--- src/rtl/freq_meas_pkg.sv ---
// Shared types and constants for the pulse-train period/high-time meter.
package freq_meas_pkg;

  typedef enum logic {
    FM_ARM  = 1'b0,
    FM_MEAS = 1'b1
  } fm_state_t;

  localparam int unsigned FM_MIN_BITS = 2;
  localparam int unsigned FM_MAX_BITS = 32;

  // All-ones value for a counter of the given width; 32-bit result so it
  // can be sliced down by callers of any supported width.
  function automatic logic [31:0] fm_max(input int unsigned nb);
    if (nb >= 32)
      return 32'hFFFF_FFFF;
    else
      return (32'd1 << nb) - 32'd1;
  endfunction

endpackage

--- src/rtl/freq_meas_satcnt.sv ---
// Saturating up-counter with load-to-one, increment enable and at-max flag.
module freq_meas_satcnt
  import freq_meas_pkg::*;
#(
  parameter int unsigned numBits = 8
) (
  input  logic               clock,
  input  logic               reset,
  input  logic               clr,
  input  logic               load1,
  input  logic               inc,
  output logic [numBits-1:0] count,
  output logic               at_max
);

  localparam logic [31:0]        MAX32 = fm_max(numBits);
  localparam logic [numBits-1:0] MAX   = MAX32[numBits-1:0];
  localparam logic [numBits-1:0] ONE   = {{(numBits-1){1'b0}}, 1'b1};

  assign at_max = (count == MAX);

  always_ff @(posedge clock) begin
    if (reset || clr)
      count <= '0;
    else if (load1)
      count <= ONE;
    else if (inc && !at_max)
      count <= count + ONE;
  end

endmodule

--- src/rtl/freq_meas.sv ---
// Measures period and high time of a synchronous pulse train, publishing one
// sample per rising edge of sig once armed.
module freq_meas
  import freq_meas_pkg::*;
#(
  parameter int unsigned numBits = 8
) (
  input  logic               clock,
  input  logic               reset,
  input  logic               en,
  input  logic               sig,
  output logic [numBits-1:0] period,
  output logic [numBits-1:0] high_time,
  output logic               valid,
  output logic               ovf,
  output logic               armed
);

  fm_state_t          state;
  logic               sig_d;
  logic               rise;
  logic               ovf_int;
  logic               meas_step;
  logic [numBits-1:0] cnt;
  logic [numBits-1:0] hcnt;
  logic               cnt_max;
  logic               hcnt_max;

  assign rise      = sig & ~sig_d;
  assign meas_step = en & ~rise & (state == FM_MEAS);

  freq_meas_satcnt #(.numBits(numBits)) u_period_cnt (
    .clock  (clock),
    .reset  (reset),
    .clr    (~en),
    .load1  (en & rise),
    .inc    (meas_step),
    .count  (cnt),
    .at_max (cnt_max)
  );

  freq_meas_satcnt #(.numBits(numBits)) u_high_cnt (
    .clock  (clock),
    .reset  (reset),
    .clr    (~en),
    .load1  (en & rise),
    .inc    (meas_step & sig),
    .count  (hcnt),
    .at_max (hcnt_max)
  );

  // sig_d resets high so a level that is already high at reset release
  // cannot be mistaken for a rising edge.
  always_ff @(posedge clock) begin
    if (reset) begin
      state     <= FM_ARM;
      sig_d     <= 1'b1;
      ovf_int   <= 1'b0;
      period    <= '0;
      high_time <= '0;
      valid     <= 1'b0;
      ovf       <= 1'b0;
      armed     <= 1'b0;
    end else begin
      sig_d <= sig;
      valid <= 1'b0;
      if (!en) begin
        state   <= FM_ARM;
        ovf_int <= 1'b0;
        armed   <= 1'b0;
      end else begin
        unique case (state)
          FM_ARM: begin
            if (rise) begin
              state   <= FM_MEAS;
              armed   <= 1'b1;
              ovf_int <= 1'b0;
            end
          end
          FM_MEAS: begin
            if (rise) begin
              period    <= cnt;
              high_time <= hcnt;
              ovf       <= ovf_int;
              valid     <= 1'b1;
              ovf_int   <= 1'b0;
            end else if (cnt_max || (sig && hcnt_max)) begin
              ovf_int <= 1'b1;
            end
          end
          default: begin
            state <= FM_ARM;
            armed <= 1'b0;
          end
        endcase
      end
    end
  end

endmodule
--- config.mk ---
export PLATFORM = asap7
export DESIGN_NAME = freq_meas
export DESIGN_NICKNAME = d
export VERILOG_FILES = /design/src/rtl/freq_meas_pkg.sv /design/src/rtl/freq_meas_satcnt.sv /design/src/rtl/freq_meas.sv
export SDC_FILE = /design/constraint.sdc
export NUM_CORES = 1
export LEC_CHECK = 0
export BUFFER_PORTS_ARGS = -buffer_cell BUFx3_ASAP7_75t_R
export CORE_ASPECT_RATIO = 1.2
export CORE_MARGIN = 1
export CORE_UTILIZATION = 57
export CORNER = BC
export DETAILED_ROUTE_END_ITERATION = 12
export PLACE_DENSITY = 0.82
export SLEW_MARGIN = 20
export SYNTH_ARGS = -nofsm -noshare
export SYNTH_HDL_FRONTEND = slang
export SYNTH_SLANG_ARGS = --single-unit
--- constraint.sdc ---
# times in ps, capacitances in fF
create_clock -name clock -period 240 [get_ports clock]
set_input_delay 48 -clock clock [delete_from_list [all_inputs] [get_ports clock]]
set_output_delay 48 -clock clock [all_outputs]
set_load 2 [all_outputs]
-- After elaboration in Yosys (flattened, before gate mapping)
Cells that the tools add are included.
- add/sub/neg operators: 2
- eq/ne operators: 4
- multiplexer cells: 10
- bitwise gates (word level): 9
- reductions and logical operators: 15
- operators by type and width (cell ; number):
    $add 8x1->8 const B ; 2
    $eq 8x8->1 const B ; 2
    $mux 1 ; 9
    $and 1x1->1 ; 5
    $not 1->1 ; 4
    $reduce_and 2->1 ; 2
    $reduce_bool 2->1 ; 2
    $reduce_or 2->1 ; 2
    $logic_and 1x1->1 ; 3
    $ne 3x1->1 const B ; 1
    $reduce_and 3->1 ; 1
    $reduce_or 3->1 ; 1
    $logic_not 1->1 ; 2
    $logic_or 1x1->1 ; 2
    $ne 2x2->1 const B ; 1
    $pmux 1 s2 ; 1
- register bits after elaboration: 38
- input port bits: 4
- output and inout port bits: 19

-- Longest topological paths before layout
Gate-level depths: netlist (run 1).
- depth in word-level cells: 9
- mapped depth: 7

-- Modules after synthesis
From an unflattened synthesis (run 1), not the netlist that was laid out.
- cell total of the unflattened synthesis: 197
- area total of the unflattened synthesis: 25.705 µm²
- modules (own cells, without submodules) (module ; times used ; cells an instance ; area an instance (µm²) ; seq. area each (µm²)):
    freq_meas ; 1 ; 101 ; 13.749 ; 6.415
    freq_meas_satcnt ; 2 ; 48 ; 5.978 ; 2.333

-- Worst setup path before layout (run 1)
No wires, ideal clock.
- path kind: flip-flop to flip-flop
- from: register u_period_cnt.count[0]
- to: register u_period_cnt.count[7]
- setup time: 14.5 ps
- data arrival time: 167.4 ps
- slack: 58.1 ps
- cell stages (with the launch flop): 5
- path buffers: 0
- cell sequence: DFFHQNx1 OR4x1 OR5x1 OR4x1 AOI21x1
- word-level cells in the longest chain between the ends: 3
- elaborated cells on any way between the ends: 4
- classes of those cells: 1 x add/sub; 1 x eq/ne; 2 x reduce/logical
- ends and longest elaborated chain (element ; RTL line ; text):
    start: declaration ; freq_meas_satcnt.sv:12 ; output logic [numBits-1:0] count,
    start signal: assignment ; freq_meas_satcnt.sv:28 ; count <= count + ONE;
    parallel branches: the longest is 3 deep, another holds $add 8x1->8 ; -- ;
Parallel ways; which one is timed is not known.
A chain may end at the register's enable or synchronous reset.

-- Worst setup path after layout (run 1)
- from: register u_period_cnt.count[2]
- to: register u_period_cnt.count[7]
Same word-level chain as after synthesis.

==> results of run 1 <==
## layout by cell type (no fill, tap or decap), drive strengths merged
cell type / synthesis / routed
NAND2: 20 / 20
OAI21: 10 / 10
AND3: 12 / 12
DFFHQN: 38 / 38
OA21: 3 / 3
OR5: 4 / 4
AOI21: 3 / 3
OA211: 21 / 21
AND2: 2 / 2
OR4: 9 / 9
INV: 23 / 23
XNOR2: 1 / 1
NOR2: 5 / 5
BUF: 12 / 33
AO21: 1 / 1
AOI211: 1 / 1
OR2: 3 / 3
AND4: 1 / 1
OR3: 10 / 10
NAND3: 1 / 1
## power by group
part | internal (mW) | switching (mW)
logic | 0.00624 | 0.00934
registers | 0.238 | 0.00158
clock network | 0.122 | 0.0832
## final timing paths
| check | from | end | slack, ps | cells after the start |
|---|---|---|---|---|
| max reg2reg | u_period_cnt.count[2] | u_period_cnt.count[7] | 47 | 4 |
| max | u_period_cnt.count[2] | u_period_cnt.count[7] | 47 | 4 |
| min | en | u_high_cnt.count[0] | 20 | 2 |
| min reg2reg | u_high_cnt.count[3] | u_high_cnt.count[3] | 42 | 1 |
## state kept, by name (all words and copies together), names as in the netlist
register / count
u_high_cnt.count: 8
state: 1
armed: 1
period: 8
sig_d: 1
ovf_int: 1
high_time: 8
u_period_cnt.count: 8
ovf: 1
valid: 1
## logic make-up after synthesis
logic type | after synthesis
compound gates | 39
xor+xnor | 1
buf+inv | 35
flops | 38
simple gates | 67
## critical path: stages, from the launching register on
cell and delay, ps:
DFFHQNx1 52, OR4x1 40, OR5x1 46, OR4x1 34, AOI21x1 10
## final cells by class
type                       count  area [µm²]  share of cell area (%)
sequential                    38        11.1                    39.7
clock buffer                   8        1.15                    4.13
multi-input combinational    107        10.9                    39.1
timing repair buffer          25        2.25                    8.04
tap                           52        1.52                    5.43
inverter                      23        1.01                    3.60
## metal layers
metal,wire length [µm],part of all wire [%],global-route usage [%],vias up
M2,139,34,14.4,878
M4,35,8.6,2.81,15
M3,219,54,16.6,71
M1,-,-,-,660
M6,0,0,0,0
M5,11,2.7,2.63,0
M7,0,0,0,-
## metrics by stage
step	cells	hold WS (ps)	setup WS [ps]	utilization, %	power (mW)
global route	253	19.1	41.6	67.6	0.468
floorplan	180	38.7	58.1	-	0.261
finish	253	20.3	47.0	67.6	0.460
CTS	253	19.4	48.3	67.6	0.462
global placement	245	40.8	53.8	64.8	0.265
detailed placement	245	41.2	50.5	64.8	0.265
==> results_dict.tcl, run 1 <==
set metrics [dict create \
    period_minus_slack_ps 193 \
    postCtsHoldBufs 0 \
    ys_ff_latch 38 \
    netlist.area_leader.share_pct 46.2 \
    drt_wl_total_um 406 \
    ant_nets 0 \
    synth_area_um2 24.0 \
    gp_congestion 0.489 \
    drive_above_1_share_pct 32.3 \
    critPathKind "reg2reg" \
    maxSlewViolCount 0 \
    syn_nets 184 \
    async_reset_ff_share_pct 0 \
    setup-tns-final_ps 0 \
    overflow 0 \
    p_leak_nw 18.5 \
    worst_pin_slew_ps 70.8 \
    vias 1624 \
    dp_hpwl_um 299 \
    synth_cell_types 23 \
    fill_cells 215 \
    numCtsBuffers 5 \
    rsz0062_at_grt "false" \
    insertedDiodeCount 0 \
    finClkSkew_ps 3.02 \
    htree_levels 2 \
    critPathRequiredTime_ps 269 \
    cts-resized-gates 0 \
    clock_sinks 38 \
    nNetsFinal 204 \
    start_util_pct 58.1 \
    synth_seq_area_share_pct 46.2 \
    ys_top_cells_by_count "38 x DFFHQNx1, 23 x INVx1, 21 x OA211x2" \
    io_buffers 22 \
    die_y_um 9.11 \
    setup_viol 0 \
    holdCritPathClass "in2reg" \
    route.detailed.drc 0 \
    cts_max_path_buffers 2 \
    clk_latency_ps 39 \
    root_buffer "BUFx2" \
    drtIter0Drc 55 \
    grt.total_usage_pct 7.56 \
    max_freq_ghz 5.18 \
    power_density_nw_per_um2 16500 \
    grt_pass1_wl_um 675 \
    syn_area_per_cell_um2 0.133 \
    fin_crit_sh_pct 80.4 \
    status "complete, no violations" \
    cts_tree "built" \
    fp-row-count 26 \
    postCtsSetupBuffers 0 \
    cap_viol_max_count 0 \
    peakVddDrop_mv 7.99 \
    critPathArrivalTime_ps 222 \
    synthXorXnorAreaFrac_pct 0.668 \
    maxSlewHeadroom_pct 77.9 \
    avgRoutedWirePerCell_um 1.60 \
    ios 23 \
    syn_inst 180 \
    synth_comb_area_leader "simple AND/OR/NAND/NOR gates" \
    core_um2 41.3 \
    synth_adder_area_share_pct 0 \
    placed_area_um2 26.8 \
    die_area_um2 72.2 \
    grt_max_degree 36 \
    synth_top_cell_by_area "DFFHQNx1" \
    ys_warn_count 1 \
    path_max_fanout 5 \
    path_clk_slew_ps 27 \
    start_kind "flop" \
    vias_per_cell 6.42 \
    synthTopCellsByArea "DFFHQNx1 46%, OA211x2 10%, NAND2x1 7.3%" \
    hold_viol 0 \
    end_kind "flop" \
    drtPass1Iterations 3 \
    synth.most_common_cell "DFFHQNx1" \
    synth-compound-area-share_pct 18.9 \
    die_x_um 7.92 \
    ys.flop_type "DFFHQNx1" \
    area_growth_pct 16.3 \
    grt_pass1_vias 1548 \
    synth-simple-area-share_pct 25.9 \
    fin_area_um2 27.9 \
]
(Power assumes the default switching activity.)
==> inputs of run 2 (changes only) <==
CORE_UTILIZATION = 52   (was 57)
PLACE_DENSITY = 0.79   (was 0.82)
clock period = 159 ps   (was 240 ps; I/O delays follow)
==> run 2 against run 1 <==
Net effect: the run now ends with negative setup slack unresolved; non-clock buffer count increased by 30; worst setup slack got worse by 56 ps; final cell count increased by 12%; sequential power increased by 50%; count of clock-buffer cells in the layout decreased by 1; utilization increased by 0.23 points; fmax increased by 15%; total power increased by 38%; sequential share of layout area decreased by 3.2 points; sequential cell count unchanged; critical path type unchanged; largest cell class unchanged.
==> results_dict.tcl, run 2 (synthesized netlist as in run 1, its figures left out) <==
set metrics [dict create \
    area_growth_pct 26.8 \
    drtPass1Iterations 3 \
    clock_sinks 38 \
    status "finished with violations" \
    layout_commonest_cell "BUFx3" \
    die_area_um2 77.4 \
    drt_wl_total_um 402 \
    finClkSkew_ps 2.86 \
    route.detailed.drc 0 \
    worst_pin_slew_ps 38.9 \
    ant_nets 0 \
    drive_above_1_share_pct 42.2 \
    intPower_mw 0.501 \
    clk_latency_ps 38 \
    total_power_mw 0.636 \
    insertedDiodeCount 0 \
    maxSlewHeadroom_pct 87.8 \
    peakVddDrop_mv 5.58 \
    start_kind "flop" \
    p_seq_share_pct 56.8 \
    path_clk_slew_ps 25 \
    postCtsHoldBufs 0 \
    critPathArrivalTime_ps 200 \
    maxSlewViolCount 0 \
    end_kind "flop" \
    final_cell_mix "53 x BUFx3, 37 x DFFHQNx1, 23 x INVx1" \
    max_freq_ghz 5.97 \
    power_density_nw_per_um2 20900 \
    grt_pass1_vias 1672 \
    fin_crit_sh_pct 105 \
    die_y_um 9.44 \
    htree_levels 2 \
    route.m3.wl_um 216 \
    vias 1737 \
    wl_m4_um 34 \
    grt_max_degree 26 \
    pre_cts_ws_ps -16.3 \
    rsz0062_at_grt "true" \
    core_um2 44.9 \
    cap_viol_max_count 0 \
    fp-row-count 27 \
    fin_ws_ps -8.46 \
    p_clk_share_pct 38.4 \
    p_sw_mw 0.134 \
    p_leak_nw 22.5 \
    swShare_pct 21.1 \
    start_util_pct 53.5 \
    wl_m2_um 140 \
    period_minus_slack_ps 167 \
    power_frac_comb_pct 4.8 \
    vias_per_cell 6.12 \
    numCtsBuffers 5 \
    critical-path-max-stage-delay_ps 41 \
    drtIter0Drc 88 \
    slowest_stage "DFFHQNx1" \
    critPathKind "reg2reg" \
    ios 23 \
    avgRoutedWirePerCell_um 1.42 \
    crit_family "simple AND/OR/NAND/NOR gates" \
    r2r_slack_ps -8 \
    path_max_fanout 4 \
    violations "negative setup slack" \
    nNetsFinal 234 \
    critPathRequiredTime_ps 192 \
    dp_hpwl_um 315 \
    path_buf_inv 1 \
    grt.total_usage_pct 6.81 \
    root_buffer "BUFx2" \
    path_cells "OR4x1 > OR5x1 > BUFx3 > OAI21x1 > AND3x2" \
    hold_viol 0 \
    grt_pass1_wl_um 680 \
    holdCritPathClass "in2reg" \
    io_buffers 22 \
    die_x_um 8.20 \
    cts_max_path_buffers 2 \
    overflow 0 \
    setup_viol 3 \
    gp_congestion 0.486 \
    cts_tree "built" \
]
-- run 2: final timing paths --
check | from | endpoint | cells after the start
max reg2reg | u_period_cnt.count[1] | u_period_cnt.count[6] | 5
min reg2reg | u_high_cnt.count[3] | u_high_cnt.count[3] | 2
max | u_period_cnt.count[1] | u_period_cnt.count[6] | 5
min | reset | sig_d | 2
-- run 2: cell type report --
cell class	instances	area, µm²
Multi-Input combinational cell	107	11.0
Timing Repair Buffer	55	4.93
Tap cell	54	1.57
Sequential cell	38	11.1
Fill cell	226	14.4
Clock buffer	7	0.831
Inverter	23	1.01
-- run 2: per-layer routing --
metal | track usage, % | up-vias | part of all wire [%]
M1 | - | 719 | -
M2 | 13.7 | 921 | 35
M3 | 14.5 | 81 | 54
M4 | 2.94 | 16 | 8.5
M5 | 1.91 | 0 | 2.5
M6 | 0 | 0 | 0
M7 | 0 | - | 0
-- run 2: power by group through the flow --
stage	clock network [mW]	logic (mW)	registers, mW
floorplan	0	0.0181	0.376
global placement	0	0.0299	0.376
detailed placement	0	0.0304	0.376
CTS	0.245	0.0305	0.361
global route	0.255	0.0318	0.361
finish	0.244	0.0305	0.361
-- run 2: stage by stage --
step	TNS, ps	cells	area (µm²)	util (%)	hold slack [ps]
floorplan	-208	180	24.1	-	31.3
CTS	-19.7	282	30.2	67.3	6.53
finish	-21.4	284	30.4	67.8	6.73
global placement	-74.2	271	29.0	64.6	46.8
global route	-37.4	284	30.4	67.8	4.99
detailed placement	-108	271	29.0	64.6	47.4
-- run 2: worst reg2reg max path, stage delays in order, from the launching register on --
cell and delay [ps]:
DFFHQNx1 41, OR4x1 36, OR5x1 38, BUFx3 18
OAI21x1 9, AND3x2 21
-- run 2: timing repair --
action	CTS	global route
pin swaps	6	3
gates resized for setup	1	2
setup endpoints to repair	8	16
setup buffers	4	2
==> inputs of run 3 (changes only) <==
REMOVE_ABC_BUFFERS = 1   (was unset)
==> run 3 against run 2 <==
Net effect: highest routed layer unchanged; non-clock buffer count rose by 4; final area is 0.96% higher; worst setup slack better by 8.6 ps; combinational power increased by 2%; count of clock-buffer cells in the layout increased by 1; fmax up 5.4%; utilization is 0.65 points higher; sequential share of layout area fell by 0.35 points; total power down 2.8%; the flow now finishes without violations; routed wire length is 2.5% higher.
==> results_dict.tcl, run 3 (synthesized netlist as in run 1, its figures left out) <==
set metrics [dict create \
    multi_input_area_um2 11.0 \
    fin_crit_sh_pct 99.9 \
    die_y_um 9.44 \
    finClkSkew_ps 3.04 \
    pre_cts_ws_ps -10.5 \
    use_m4_pct 1.98 \
    area_growth_pct 28.0 \
    power_density_nw_per_um2 20100 \
    critPathArrivalTime_ps 188 \
    root_buffer "BUFx2" \
    start_util_pct 53.5 \
    final_cell_mix "57 x BUFx3, 37 x DFFHQNx1, 23 x INVx1" \
    top_usage_layer "M3" \
    hold_path_startpoint "reset" \
    insertedDiodeCount 0 \
    r2r_slack_ps 0.1 \
    ios 23 \
    maxSlewViolCount 0 \
    layout_commonest_cell "BUFx3" \
    holdCritPathClass "in2reg" \
    critPathRequiredTime_ps 188 \
    grt_pass1_wl_um 697 \
    nNetsFinal 238 \
    setup_viol 0 \
    overflow 0 \
    rsz0062_at_grt "true" \
    holdPathStages 2 \
    reg2reg_from "u_period_cnt.count[0]" \
    min_to "sig_d" \
    grt.total_usage_pct 6.92 \
    reg2regPathDepth 4 \
    cts_max_path_buffers 2 \
    numCtsBuffers 5 \
    clock_sinks 38 \
    dp_hpwl_um 306 \
    die_area_um2 77.4 \
    cts_tree "built" \
    status "complete, no violations" \
    core_um2 44.9 \
    fp-row-count 27 \
    route.detailed.drc 0 \
    path_max_fanout 3 \
    clk_latency_ps 38 \
    maxSlewHeadroom_pct 88.9 \
    fill_cells 249 \
    grt_pass1_vias 1672 \
    drtIter0Drc 14 \
    vias_per_cell 6.04 \
    drt_wl_total_um 412 \
    ant_nets 0 \
    io_buffers 22 \
    grt_max_degree 24 \
    vias 1746 \
    avgRoutedWirePerCell_um 1.43 \
    cap_viol_max_count 0 \
    drtPass1Iterations 2 \
    max_freq_ghz 6.30 \
    drive_above_1_share_pct 43.8 \
    start_kind "flop" \
    period_minus_slack_ps 159 \
    hold_slack_ps 6.91 \
    regArea_um2 11.1 \
    m2_usage_pct 14.2 \
    m3_usage_pct 14.7 \
    p_leak_nw 22.7 \
    hold_viol 0 \
    fin_ws_ps 0.146 \
    worst_pin_slew_ps 35.4 \
    gp_congestion 0.492 \
    die_x_um 8.20 \
    end_kind "flop" \
    critPathKind "reg2reg" \
    htree_levels 2 \
    peakVddDrop_mv 4.37 \
    r2r-end "u_period_cnt.count[7]" \
    path_clk_slew_ps 25 \
]
[run 3: cell types whose count changed in the layout (fill, tap and decap cells not counted)]
cell and delta:
AND3x2 +1, BUFx3 +4, BUFx4f +2, AND3x1 -1, BUFx6f -1, BUFx12 -1, BUFx2 +1
[run 3: layout make-up]
cell class | instances | share of cell area (%)
repair buffers | 59 | 17.1
inverters | 23 | 3.27
clock buffers | 8 | 2.56
flip-flops and latches | 38 | 36.1
multi-input cells | 107 | 35.8
well taps | 54 | 5.13
[run 3: critical path: stages (launching register included)]
cell and delay [ps]:
DFFHQNx1 41, OR4x1 30, OR5x1 35, OR4x1 33, AOI21x1 9
[run 3: metrics by stage]
| stage | cell area [µm²] | setup TNS, ps | util, % | cells | power, mW |
|---|---|---|---|---|---|
| 2_1_floorplan | 23.0 | -1167 | - | 168 | 0.393 |
| 4_1_cts | 30.4 | 0 | 67.8 | 287 | 0.619 |
| 6_report | 30.7 | 0 | 68.5 | 289 | 0.618 |
| 3_5_place_dp | 29.6 | -79.8 | 66.0 | 279 | 0.407 |
| 3_3_place_gp | 29.6 | -45.2 | 66.0 | 279 | 0.406 |
| 5_1_grt | 30.7 | -11.7 | 68.5 | 289 | 0.630 |
[run 3: power breakdown]
group / total (mW) / switching, mW / leakage (nW) / internal (mW)
sequential: 0.361 / 0.00119 / 6.29 / 0.360
combinational: 0.0312 / 0.0166 / 15.9 / 0.0146
clock: 0.226 / 0.118 / 0.576 / 0.108
total: 0.618 / 0.135 / 22.7 / 0.482
[run 3: worst max-delay path by stage]
stage	cells past startpoint	slack, ps	to	from
2_1_floorplan	3	-55	high_time[0]	sig_d
3_3_place_gp	4	-7	u_high_cnt.count[6]	u_high_cnt.count[3]
3_5_place_dp	4	-11	u_high_cnt.count[6]	u_high_cnt.count[3]
4_1_cts	4	0.4	u_period_cnt.count[7]	u_period_cnt.count[0]
5_1_grt	4	-4	u_period_cnt.count[7]	u_period_cnt.count[0]
6_report	4	0.1	u_period_cnt.count[7]	u_period_cnt.count[0]
[run 3: metal layers]
metal	routed length (µm)	vias to the layer above
M1	-	728
M2	160	935
M3	215	65
M4	23	18
M5	13	0
M6	0	0
M7	0	-
[run 3: repair_timing]
| item | CTS | global route |
|---|---|---|
| gates cloned | 0 | 1 |
| gates resized for setup | 1 | 5 |
| setup buffers | 0 | 1 |
| hold buffers | 0 | 0 |
| pin swaps | 4 | 3 |
| setup endpoints to repair | 9 | 23 |
